$ cat src/rtl/pe_store_arbiter.sv
// rtl/pe_store_arbiter.sv - round-robin store arbiter funnelling PE results into one store port (optional watchdog: STORE_TIMEOUT_EN)
module pe_store_arbiter #(
  parameter int NPE         = 4,
  parameter int DATA_W      = 32,
  parameter int ADDR_W      = 4,
  parameter int TIMEOUT_CYC = 255
) (
  input  logic                  CLK,
  input  logic                  RST,
  input  logic                  STORE_START,
  input  logic [NPE-1:0]        PE_MASK,
  input  logic [ADDR_W-1:0]     BASE_ADDR,
  input  logic [NPE-1:0]        OUT_READY,
  input  logic [NPE*DATA_W-1:0] DATAIN,
  output logic [NPE-1:0]        PE_ACK,
  output logic                  WR_EN,
  output logic [ADDR_W-1:0]     WR_ADDR,
  output logic [DATA_W-1:0]     WR_DATA,
  input  logic                  WR_READY,
  output logic                  BUSY,
  output logic                  ROUND_DONE,
  output logic                  ERROR
);

  localparam int GW = (NPE > 1) ? $clog2(NPE) : 1;

  typedef enum logic [1:0] {
    S_IDLE,
    S_ARB,
    S_WRITE,
    S_DONE
  } state_t;

  state_t            r_state;
  state_t            w_next;

  logic [NPE-1:0]    r_pending;
  logic [NPE-1:0]    r_ack;
  logic [GW-1:0]     r_ptr;
  logic [GW-1:0]     r_grant;
  logic [ADDR_W-1:0] r_addr;

  logic [NPE-1:0]    w_req;
  logic              w_found;
  logic [GW-1:0]     w_pick;
  logic [NPE-1:0]    w_grant_oh;
  logic [NPE-1:0]    w_pending_next;
  logic              w_timeout;

  // Round-robin search over eligible requests, starting at the priority pointer
  always_comb begin
    int j;
    j       = 0;
    w_req   = r_pending & OUT_READY;
    w_found = 1'b0;
    w_pick  = '0;
    for (int i = 0; i < NPE; i++) begin
      j = int'(r_ptr) + i;
      if (j >= NPE) j = j - NPE;
      if (!w_found && w_req[j]) begin
        w_found = 1'b1;
        w_pick  = GW'(j);
      end
    end
  end

  // One-hot form of the current grant, used for the ack pulse and pending clear
  always_comb begin
    w_grant_oh          = '0;
    w_grant_oh[r_grant] = 1'b1;
  end

  assign w_pending_next = r_pending & ~w_grant_oh;

`ifdef STORE_TIMEOUT_EN
  localparam int WAIT_W = $clog2(TIMEOUT_CYC + 1);

  logic [WAIT_W-1:0] r_wait;
  logic              w_waiting;

  // Stalled means an ARB cycle with work left but nothing to grant, or a WRITE the port refuses
  assign w_waiting = ((r_state == S_ARB) && (r_pending != '0) && !w_found) ||
                     ((r_state == S_WRITE) && !WR_READY);
  assign w_timeout = w_waiting && (r_wait == WAIT_W'(TIMEOUT_CYC - 1));

  // Consecutive stall counter, restarted whenever the FSM changes state
  always_ff @(posedge CLK) begin
    if (RST) begin
      r_wait <= '0;
    end else if (w_next != r_state) begin
      r_wait <= '0;
    end else if (w_waiting) begin
      r_wait <= r_wait + 1'b1;
    end
  end
`else
  logic w_unused_timeout;

  assign w_timeout        = 1'b0;
  assign w_unused_timeout = (TIMEOUT_CYC > 0);
`endif

  // FSM state register
  always_ff @(posedge CLK) begin
    if (RST) begin
      r_state <= S_IDLE;
    end else begin
      r_state <= w_next;
    end
  end

  // Next-state decode and store-port drive
  always_comb begin
    w_next     = r_state;
    WR_EN      = 1'b0;
    WR_ADDR    = '0;
    WR_DATA    = '0;
    BUSY       = (r_state != S_IDLE);
    ROUND_DONE = 1'b0;
    ERROR      = 1'b0;
    case (r_state)
      S_IDLE: begin
        if (STORE_START) w_next = S_ARB;
      end
      S_ARB: begin
        if (r_pending == '0) begin
          w_next = S_DONE;
        end else if (w_timeout) begin
          ERROR  = 1'b1;
          w_next = S_DONE;
        end else if (w_found) begin
          w_next = S_WRITE;
        end
      end
      S_WRITE: begin
        WR_EN   = 1'b1;
        WR_ADDR = r_addr;
        WR_DATA = DATAIN[int'(r_grant)*DATA_W +: DATA_W];
        if (w_timeout) begin
          ERROR  = 1'b1;
          w_next = S_DONE;
        end else if (WR_READY) begin
          w_next = (w_pending_next == '0) ? S_DONE : S_ARB;
        end
      end
      S_DONE: begin
        ROUND_DONE = 1'b1;
        w_next     = S_IDLE;
      end
      default: begin
        w_next = S_IDLE;
      end
    endcase
  end

  // Round bookkeeping: pending set, address counter, grant, priority pointer, ack pulse
  always_ff @(posedge CLK) begin
    if (RST) begin
      r_pending <= '0;
      r_ptr     <= '0;
      r_addr    <= '0;
      r_grant   <= '0;
      r_ack     <= '0;
    end else begin
      r_ack <= '0;
      case (r_state)
        S_IDLE: begin
          if (STORE_START) begin
            r_pending <= PE_MASK;
            r_addr    <= BASE_ADDR;
          end
        end
        S_ARB: begin
          if (w_timeout) begin
            r_pending <= '0;
          end else if ((r_pending != '0) && w_found) begin
            r_grant <= w_pick;
          end
        end
        S_WRITE: begin
          if (w_timeout) begin
            r_pending <= '0;
          end else if (WR_READY) begin
            r_ack     <= w_grant_oh;
            r_pending <= w_pending_next;
            r_addr    <= r_addr + 1'b1;
            r_ptr     <= (r_grant == GW'(NPE - 1)) ? '0 : r_grant + 1'b1;
          end
        end
        default: begin
        end
      endcase
    end
  end

  assign PE_ACK = r_ack;

endmodule
$ cat config.mk
export PLATFORM = ihp-sg13g2
export DESIGN_NAME = pe_store_arbiter
export DESIGN_NICKNAME = d
export VERILOG_FILES = /design/src/rtl/pe_store_arbiter.sv
export SDC_FILE = /design/constraint.sdc
export NUM_CORES = 1
export LEC_CHECK = 0
export ABC_CLOCK_PERIOD_IN_PS = 1200
export BUFFER_PORTS_ARGS = -buffer_cell sg13g2_buf_2
export CAP_MARGIN = 20
export CORE_ASPECT_RATIO = 0.8
export CORE_MARGIN = 20
export CORE_UTILIZATION = 35
export CTS_CLUSTER_DIAMETER = 30
export DETAILED_ROUTE_END_ITERATION = 7
export GPL_TIMING_DRIVEN = 0
export PLACE_DENSITY_LB_ADDON = 0.15
export SYNTH_ARGS = -nofsm -noshare
export SYNTH_HDL_FRONTEND = slang
export SYNTH_SLANG_ARGS = --single-unit
$ cat constraint.sdc
create_clock -name CLK -period 1.2 [get_ports CLK]
set_clock_uncertainty 0.1 [all_clocks]
set_input_delay 0.12 -clock CLK [delete_from_list [all_inputs] [get_ports CLK]]
set_output_delay 0.12 -clock CLK [all_outputs]
set_load 0.05 [all_outputs]
==> metrics.md, run 1 <==
| Metric | Value |
|---|---|
| Max-cap viol count | 0 |
| Starting Density | 37.3% |
| Worst path slowest cell | mux4_1 |
| Worst Tran Pin Value | 268 ps |
| Hold Violations, Final | 0 |
| Drt first pass iters | 4 |
| CTS tree | done |
| Initial antenna violation count | 0 |
| WHS | 4.46 ps |
| Netlist cell types | 33 |
| Leakage | 264 nW |
| DR WL/cell | 32.1 um |
| Pin count of the biggest net entering global routing | 9 |
| TritonCTS Buffers | 5 |
| Most frequent cells in the layout | buf_2 (155), buf_8 (40), and2_1 (37) |
| Number of global-route vias before repair | 2678 |
| Max-fanout violation count | 0 |
| Post-Syn Instances | 217 |
| Peak Freq | 777 MHz |
| IO Port Bufs | 186 |
| Crit path required time | 980 ps |
| Rel. slew slack | 89.3% |
| Die Wd | 155 um |
| WP data arrival | 1070 ps |
| Logic pwr share | 42.8% |
| H-tree lvl count | 2 |
| Post-layout minimum cycle time | 1290 ps |
| Net Sw Power | 0.000563 W |
| Layout area overhead | 92.4% |
| Register area share after synthesis | 23.6% |
| Register share of total power | 42.6% |
| Setup ws final | -87.3 ps |
| Startpoint Class | register |
| Syn avg cell area | 17.2 um^2 |
| CTS root buffer | buf_4 |
| Switching power share of the total | 26.8% |
| Crit-path max cell delay | 230 ps |
| Setup-failing EPs final | 28 |
| Status | finished, violations left |
| Worst IR Drop VDD | 5.20 mV |
| Chip height | 132 um |
| Placed cells | 435 |
| Final wirelength | 14800 um |
| Hold WC Path Type | input port to register |
| Ys Warns | 1 |
| Overall Power | 0.00210 W |
| Total Nets Final | 606 |
| Vias | 2496 |
| Inserted Diodes | 0 |
| First-pass GRT wire length | 20800 um |
| Final period util | 107% |
| Failing checks | setup timing |
| Taps Inserted | 0 |
| Commonest non-fill, non-tap cell in the layout | buf_2 |
| Clk buf depth | 2 |
| Tot GR Track Use | 9.34% |
| Drc violations | 0 |
| Vias/cell | 5.40 |
| Delay-heaviest family, CP | buffers and inverters |
| Top cell by count, worst path | buf_16 |
| Crit. End Element | primary output |
| Cell breakdown of the critical path | buf_16, buf_16, buf_16, mux4_1, and2_2, buf_8 |
| CTS Sinks | 18 |
| Routability cong. | 0.625 |
| Clock transition at path regs | 40 ps |
| Clock Latency Late Sink | 190 ps |
| Clock share of power | 14.6% |
| Slew Viols, Final | 0 |
| Worst path buffer plus inverter count | 4 |
| Core area | 0.0100 mm^2 |
| PD cells | 292 mW/mm^2 |
| ANT nets after route | 0 |
| DRT iter0 DRCs | 142 |
| Detailed placement HPWL | 12100 um |
| Die area | 0.0206 mm^2 |
| Share of layout cells above drive strength 1 | 53.0% |
| Row count | 23 |
| GRT overflow | 0 |
| Cell Count, Final, Fillers Out | 462 |
| RSZ-0062 raised after global routing | true |
| Ports | 188 |
| WS Path Type | register to primary output |
| Cell Int Power | 0.00154 W |
| #FFs+latches synth | 18 |
| Syn Std Cell Area | 0.00373 mm^2 |
| CP max FO | 7 |
==> sequential cells by signal (all words and copies together), names as in the netlist <==
| register | count |
|---|---|
| PE_ACK | 4 |
| r_addr | 4 |
| r_pending | 4 |
| r_grant | 2 |
| r_ptr | 2 |
| r_state | 2 |
==> worst paths after layout <==
path,start,endpoint,slack (ps),cells past startpoint
worst min register to register,r_addr[3]$_SDFFE_PP0P_,r_addr[3]$_SDFFE_PP0P_,230,2
worst min-delay path,PE_MASK[2],r_pending[2]$_SDFFE_PP0P_,4,3
worst max register to register,r_grant[0]$_SDFFE_PP0P_,r_state[1]$_SDFFE_PP0P_,100,7
worst max-delay path,r_grant[0]$_SDFFE_PP0P_,WR_DATA[11],-90,6
==> area by class of cell <==
type,instances,area (um^2)
Sequential cell,18,889
Clock inverter,2,10.9
Fill cell,471,2830
Inverter,11,65.3
Buffer,11,401
Multi-Input combinational cell,170,2560
Timing Repair Buffer,226,3050
Tie cell,19,138
Clock buffer,5,72.6
==> cell usage after synthesis (all sizes together) <==
| cell | count | area, um^2 |
|---|---|---|
| and2 | 42 | 381 |
| mux4 | 32 | 1220 |
| dfrbpq | 18 | 882 |
| nor2 | 18 | 134 |
| buf | 16 | 240 |
| a21oi | 15 | 136 |
| o21ai | 14 | 127 |
| inv | 11 | 61.7 |
| nand2 | 10 | 76.2 |
| a22oi | 7 | 75.9 |
| nor3 | 7 | 85.3 |
| nand2b | 6 | 65.3 |
| a21o | 3 | 38.1 |
| nand3 | 3 | 27.2 |
| nor2b | 3 | 30.8 |
| a221oi | 2 | 29.0 |
| and3 | 2 | 25.4 |
| mux2 | 2 | 38.1 |
| nand3b | 2 | 25.4 |
| nand4 | 1 | 10.9 |
| nor4 | 1 | 10.9 |
| tiehi | 1 | 7.26 |
| tielo | 1 | 7.26 |
==> stage by stage <==
stage	TNS [ps]	utilization [%]	setup WS, ps	area [um^2]
after floorplan	0	-	100	3860
after detailed placement	-17930	56.4	-574	5650
after global placement	0	55.4	8.47	5540
after CTS	-1830	70.3	-69.4	7040
after global routing	-2780	71.7	-126	7190
final	-1340	71.7	-87.3	7190
==> worst register-to-register path: cells and delay by family, from the launching register on <==
kind / cells / stage delay, ps
and+or+nand+nor: 1 / 120
buffers and inverters: 3 / 240
AOI/OAI and AO/OA: 3 / 300
DFF: 1 / 210
==> what timing repair did <==
action                                 CTS  global route
pin swaps                               23             7
setup endpoints to repair               49            48
setup buffers                           17             7
hold buffers                             2             0
endpoints found under the hold margin    2             0
gates resized for setup                142            21
==> power by group through the flow <==
stage	Clock [W]	Combinational (W)	Sequential [W]
floorplan	0	0.000388	0.000892
global placement	0	0.000638	0.000899
detailed placement	0	0.000661	0.000900
CTS	0.000318	0.000866	0.000894
global route	0.000352	0.000948	0.000899
finish	0.000307	0.000897	0.000895
==> kinds of logic (layout without fill, tap and decap cells) <==
logic type | after synthesis | in the layout | synth area share [%]
muxes | 34 | 34 | 33.7
buffers and inverters | 27 | 255 | 8.07
AOI/OAI and AO/OA | 41 | 41 | 10.9
other | 2 | 19 | 0.389
DFF | 18 | 18 | 23.6
and+or+nand+nor | 95 | 95 | 23.4
==> metal layers <==
layer | vias to the layer above | routed length (um) | track usage (%) | share of wire (%)
Metal3 | 54 | 6210 | 14.6 | 42
Metal2 | 1118 | 8410 | 23.8 | 57
Metal1 | 1320 | - | - | -
Metal4 | 4 | 158 | 0 | 1.1
Metal5 | - | 33 | 0 | 0.22
Note: power is estimated with default switching activity, not from simulation.
==> run 2: changes to the inputs <==
- SETUP_SLACK_MARGIN: default -> 0.05
==> metrics.md, run 2 (synthesis results as in run 1) <==
| Metric | Value |
|---|---|
| Status | finished, violations left |
| Failing checks | setup timing |
| Routability cong. | 0.625 (unchanged) |
| Reg2reg setup slack | 30 ps (-70 ps) |
| CTS Sinks | 18 (unchanged) |
| Die area | 0.0206 mm^2 (unchanged) |
| Core area | 0.0100 mm^2 (unchanged) |
| Initial antenna violation count | 0 (unchanged) |
| Ports | 188 (unchanged) |
| Startpoint Class | register |
| Top cell by count, worst path | buf_8 |
| Vias | 2501 (+0.20%) |
| Number of global-route vias before repair | 2650 (-1.0%) |
| Max-cap viol count | 0 (unchanged) |
| Rel. slew slack | 89.8% (+0.52 points) |
| WHS | 4.66 ps (+0.202 ps) |
| Post-route cell area | 0.00722 mm^2 (+0.51%) |
| Drc violations | 0 (unchanged) |
| Worst Tran Pin Value | 255 ps (-13.0 ps) |
| Pin count of the biggest net entering global routing | 9 (unchanged) |
| Row count | 23 (unchanged) |
| First-pass GRT wire length | 20500 um (-1.8%) |
| TritonCTS Buffers | 5 (unchanged) |
| H-tree lvl count | 2 (unchanged) |
| ANT nets after route | 0 (unchanged) |
| Final wirelength | 14800 um (+0.12%) |
| Crit-path max cell delay | 230 ps (about the same) |
| Total Nets Final | 605 (-0.17%) |
| CTS tree | done |
| Setup_tns | -2980 ps (-1640 ps) |
| Die Wd | 155 um (unchanged) |
| Final period util | 111% (+4.0 points) |
| WP data arrival | 1110 ps (+40 ps) |
| Peak Freq | 749 MHz (-3.6%) |
| Slew Viols, Final | 0 (unchanged) |
| Most frequent cells in the layout | buf_2 (152), buf_8 (47), and2_1 (38) |
| # fillers | 463 (-1.7%) |
| IO Port Bufs | 186 (unchanged) |
| Taps Inserted | 0 (unchanged) |
| Max-fanout violation count | 0 (unchanged) |
| Setup ws final | -135 ps (-47.5 ps) |
| Tot GR Track Use | 9.21% (-0.13 points) |
| Cell Area, Placed | 0.00565 mm^2 (unchanged) |
| Crit. End Element | primary output |
| Hold WC Path Type | input port to register |
| Crit path required time | 980 ps (about the same) |
| GRT overflow | 0 (unchanged) |
| Cell Count, Final, Fillers Out | 461 (-0.22%) |
| Worst IR Drop VDD | 5.17 mV (-0.69%) |
| Drt first pass iters | 4 (unchanged) |
| Starting Density | 37.3% (unchanged) |
| DR WL/cell | 32.2 um (+0.34%) |
| CP max FO | 8 (+1) |
| Cell breakdown of the critical path | buf_8, buf_16, buf_8, buf_16, mux4_1, and2_2, buf_8 |
| Share of layout cells above drive strength 1 | 53.6% (+0.55 points) |
| Vias/cell | 5.43 (+0.42%) |
| Clock transition at path regs | 40 ps (about the same) |
| Inserted Diodes | 0 (unchanged) |
| PD cells | 292 mW/mm^2 (about the same) |
| Worst path buffer plus inverter count | 5 (+1) |
| Delay-heaviest family, CP | buffers and inverters |
| Hold Violations, Final | 0 (unchanged) |
| Clk buf depth | 2 (unchanged) |
| Detailed placement HPWL | 12100 um (unchanged) |
| RSZ-0062 raised after global routing | true |
| Post-layout minimum cycle time | 1330 ps (+47.5 ps) |
| Setup-failing EPs final | 35 (+25%) |
| Chip height | 132 um (unchanged) |
| Placed cells | 435 (unchanged) |
| CTS root buffer | buf_4 |
| Worst path slowest cell | mux4_1 |
| Commonest non-fill, non-tap cell in the layout | buf_2 |
| DRT iter0 DRCs | 128 (-9.9%) |
| Leakage | 265 nW (+0.19%) |
| Layout area overhead | 93.4% |
| Clock Latency Late Sink | 190 ps (about the same) |
| WS Path Type | register to primary output |
## run 2: per-layer routing
layer,GRT usage (%),vias up,wire [um]
Metal5,0,-,0
Metal3,14.2,43,6270
Metal4,0,0,152
Metal1,-,1318,-
Metal2,23.7,1140,8410
## run 2: worst paths after layout
kind                                               from                   endpoint  depth (start not counted)
worst max-delay path            r_grant[0]$_SDFFE_PP0P_                WR_DATA[11]                          7
worst min-delay path                         PE_MASK[2]  r_pending[2]$_SDFFE_PP0P_                          3
worst max register to register  r_state[0]$_SDFFE_PP0P_       PE_ACK[0]$_SDFF_PP0_                          8
worst min register to register   r_addr[3]$_SDFFE_PP0P_     r_addr[3]$_SDFFE_PP0P_                          2
## run 2: cell type report
| cell class | count | area, um^2 | area share [%] |
|---|---|---|---|
| Multi-Input combinational cell | 170 | 2570 | 35.5 |
| Sequential cell | 18 | 887 | 12.3 |
| Timing Repair Buffer | 220 | 3020 | 41.9 |
| Clock buffer | 5 | 72.6 | 1.01 |
| Buffer | 16 | 457 | 6.33 |
| Tie cell | 19 | 138 | 1.91 |
| Clock inverter | 2 | 10.9 | 0.151 |
| Inverter | 11 | 65.3 | 0.905 |
## run 2: repair_timing
item                                   in CTS  in global routing
pin swaps                                   7                 18
setup buffers                               9                  9
hold buffers                                2                  0
gates resized for setup                   136                 28
setup endpoints to repair                  51                 55
endpoints found under the hold margin       2                  0
## run 2: metrics by stage
| stage | setup slack (ps) | utilization, % | total power [W] |
|---|---|---|---|
| global route | -182 | 72.1 | 0.00220 |
| detailed placement | -574 | 56.4 | 0.00156 |
| CTS | -190 | 68.9 | 0.00208 |
| floorplan | 100 | - | 0.00128 |
| finish | -135 | 72.1 | 0.00211 |
| global placement | 8.47 | 55.4 | 0.00154 |
## run 2: worst reg2reg max path, delay by kind of cell (launching register included)
| kind | cells | stage delay [ps] |
|---|---|---|
| buf+inv | 4 | 350 |
| flops | 1 | 180 |
| simple gates | 4 | 420 |
## run 2: power by group
group	internal [W]	switching (W)
clock	0.000158	0.000148
sequential	0.000861	0.0000323
combinational	0.000525	0.000384
total	0.00154	0.000564
==> run 3: changes to the inputs <==
- GPL_TIMING_DRIVEN: 0 -> default
- SKIP_LAST_GASP: default -> 1
==> metrics.md, run 3 (synthesis results as in run 1) <==
| Metric | Value |
|---|---|
| WS Path Type | register to primary output |
| Chip height | 132 um (unchanged) |
| Setup ws final | -44.1 ps (+90.8 ps) |
| Detailed placement HPWL | 11700 um (-3.2%) |
| Clock transition at path regs | 40 ps (about the same) |
| Hold Violations, Final | 0 (unchanged) |
| Drt first pass iters | 4 (unchanged) |
| Tot GR Track Use | 8.54% (-0.67 points) |
| PD cells | 306 mW/mm^2 (+4.7%) |
| Slew Viols, Final | 0 (unchanged) |
| Vias/cell | 5.27 (-2.9%) |
| DR WL/cell | 30.3 um (-5.9%) |
| WP data arrival | 1020 ps (-90 ps) |
| Commonest non-fill, non-tap cell in the layout | buf_2 |
| Taps Inserted | 0 (unchanged) |
| Number of global-route vias before repair | 2587 (-2.4%) |
| IO Port Bufs | 186 (unchanged) |
| Clock Latency Late Sink | 190 ps (about the same) |
| ANT nets after route | 0 (unchanged) |
| Routability cong. | 0.621 (-0.54%) |
| Metal2 Wirelength | 7490 um (-11%) |
| Metal4 WL | 154 um (+1.3%) |
| Pin count of the biggest net entering global routing | 9 (unchanged) |
| Worst Hold Depth | 3 (unchanged) |
| DRT iter0 DRCs | 136 (+6.3%) |
| RSZ-0062 raised after global routing | true |
| Place WS | 67.2 ps (+641 ps) |
| Initial antenna violation count | 0 (unchanged) |
| CTS tree | done |
| Worst IR Drop VDD | 2.61 mV (-49%) |
| CTS Sinks | 18 (unchanged) |
| CTS root buffer | buf_4 |
| Crit. End Element | primary output |
| Inserted Diodes | 0 (unchanged) |
| Share of layout cells above drive strength 1 | 51.6% (-2.0 points) |
| Die Wd | 155 um (unchanged) |
| Most frequent cells in the layout | buf_2 (161), and2_1 (40), mux4_1 (32) |
| Ports | 188 (unchanged) |
| Max-fanout violation count | 0 (unchanged) |
| Final wirelength | 13500 um (-8.9%) |
| Drc violations | 0 (unchanged) |
| Die area | 0.0206 mm^2 (unchanged) |
| Leakage | 287 nW (+8.4%) |
| Row count | 23 (unchanged) |
| Peak Freq | 804 MHz (+7.3%) |
| Core area | 0.0100 mm^2 (unchanged) |
| Starting Density | 37.3% (unchanged) |
| Post-route cell area | 0.00635 mm^2 (-12%) |
| CP max FO | 8 (unchanged) |
| Clk buf depth | 2 (unchanged) |
| Setup-failing EPs final | 24 (-31%) |
| Worst Reg-to-Reg Cells | 6 (-2) |
| Status | finished, violations left |
| WHS | 59.6 ps (+54.9 ps) |
| H-tree lvl count | 2 (unchanged) |
| Layout area overhead | 70.1% |
| Rel. slew slack | 89.1% (-0.77 points) |
| Metal3 wire length | 5860 um (-6.5%) |
| Cell Area, Placed | 0.00569 mm^2 (+0.67%) |
| Failing checks | setup timing |
| Max-cap viol count | 0 (unchanged) |
| Final period util | 104% (-7.6 points) |
| Hold WC Path Type | input port to register |
| First-pass GRT wire length | 19100 um (-6.5%) |
| Total Nets Final | 590 (-2.5%) |
| Crit path required time | 980 ps (about the same) |
| TritonCTS Buffers | 5 (unchanged) |
| Worst Tran Pin Value | 274 ps (+19.3 ps) |
| Vias | 2350 (-6.0%) |
| Post-layout minimum cycle time | 1240 ps (-90.8 ps) |
| GRT overflow | 0 (unchanged) |
| Startpoint Class | register |
[run 3: layer usage]
layer | vias up | GRT usage (%) | share of wire [%]
Metal3 | 36 | 13.5 | 43
Metal2 | 1029 | 21.6 | 55
Metal5 | - | 0 | 0.044
Metal4 | 2 | 0 | 1.1
Metal1 | 1283 | - | -
[run 3: where the power goes]
part	total, W	switching (W)	internal [W]
Clock	0.000311	0.000152	0.000158
Combinational	0.000740	0.000349	0.000391
Sequential	0.000891	0.0000299	0.000861
[run 3: what timing repair did]
| action | in CTS | in global routing |
|---|---|---|
| setup endpoints to repair | 36 | 37 |
| hold buffers | 5 | 0 |
| gates resized for setup | 55 | 16 |
| endpoints found under the hold margin | 6 | 0 |
| pin swaps | 2 | 0 |
| setup buffers | 3 | 0 |
[run 3: worst paths after layout]
check                                             start  slack (ps)                      end
worst max-delay path            r_grant[0]$_SDFFE_PP0P_         -40               WR_DATA[0]
worst min-delay path                       BASE_ADDR[0]          60   r_addr[0]$_SDFFE_PP0P_
worst max register to register  r_grant[0]$_SDFFE_PP0P_         130  r_state[1]$_SDFFE_PP0P_
worst min register to register   r_addr[3]$_SDFFE_PP0P_         230   r_addr[3]$_SDFFE_PP0P_
[run 3: worst max-delay path, stage by stage (launching register included)]
cell      delay, ps
dfrbpq_2        210
buf_8            80
buf_16           80
buf_16           70
mux4_1          210
and2_1           90
buf_8            90
[run 3: final cells by class]
| class | count | area (um^2) |
|---|---|---|
| Clock buffer | 5 | 72.6 |
| Clock inverter | 2 | 10.9 |
| Fill cell | 537 | 3670 |
| Inverter | 11 | 61.7 |
| Multi-Input combinational cell | 170 | 2550 |
| Sequential cell | 18 | 887 |
| Tie cell | 19 | 138 |
| Timing Repair Buffer | 221 | 2630 |
[run 3: through the flow]
stage | setup TNS (ps) | instances | util (%) | total power [W]
floorplan | 0 | 234 | - | 0.00128
global placement | 0 | 431 | 56.8 | 0.00155
detailed placement | 0 | 431 | 56.8 | 0.00156
CTS | -736 | 446 | 62.4 | 0.00193
global route | -1930 | 446 | 63.4 | 0.00203
finish | -341 | 446 | 63.4 | 0.00194
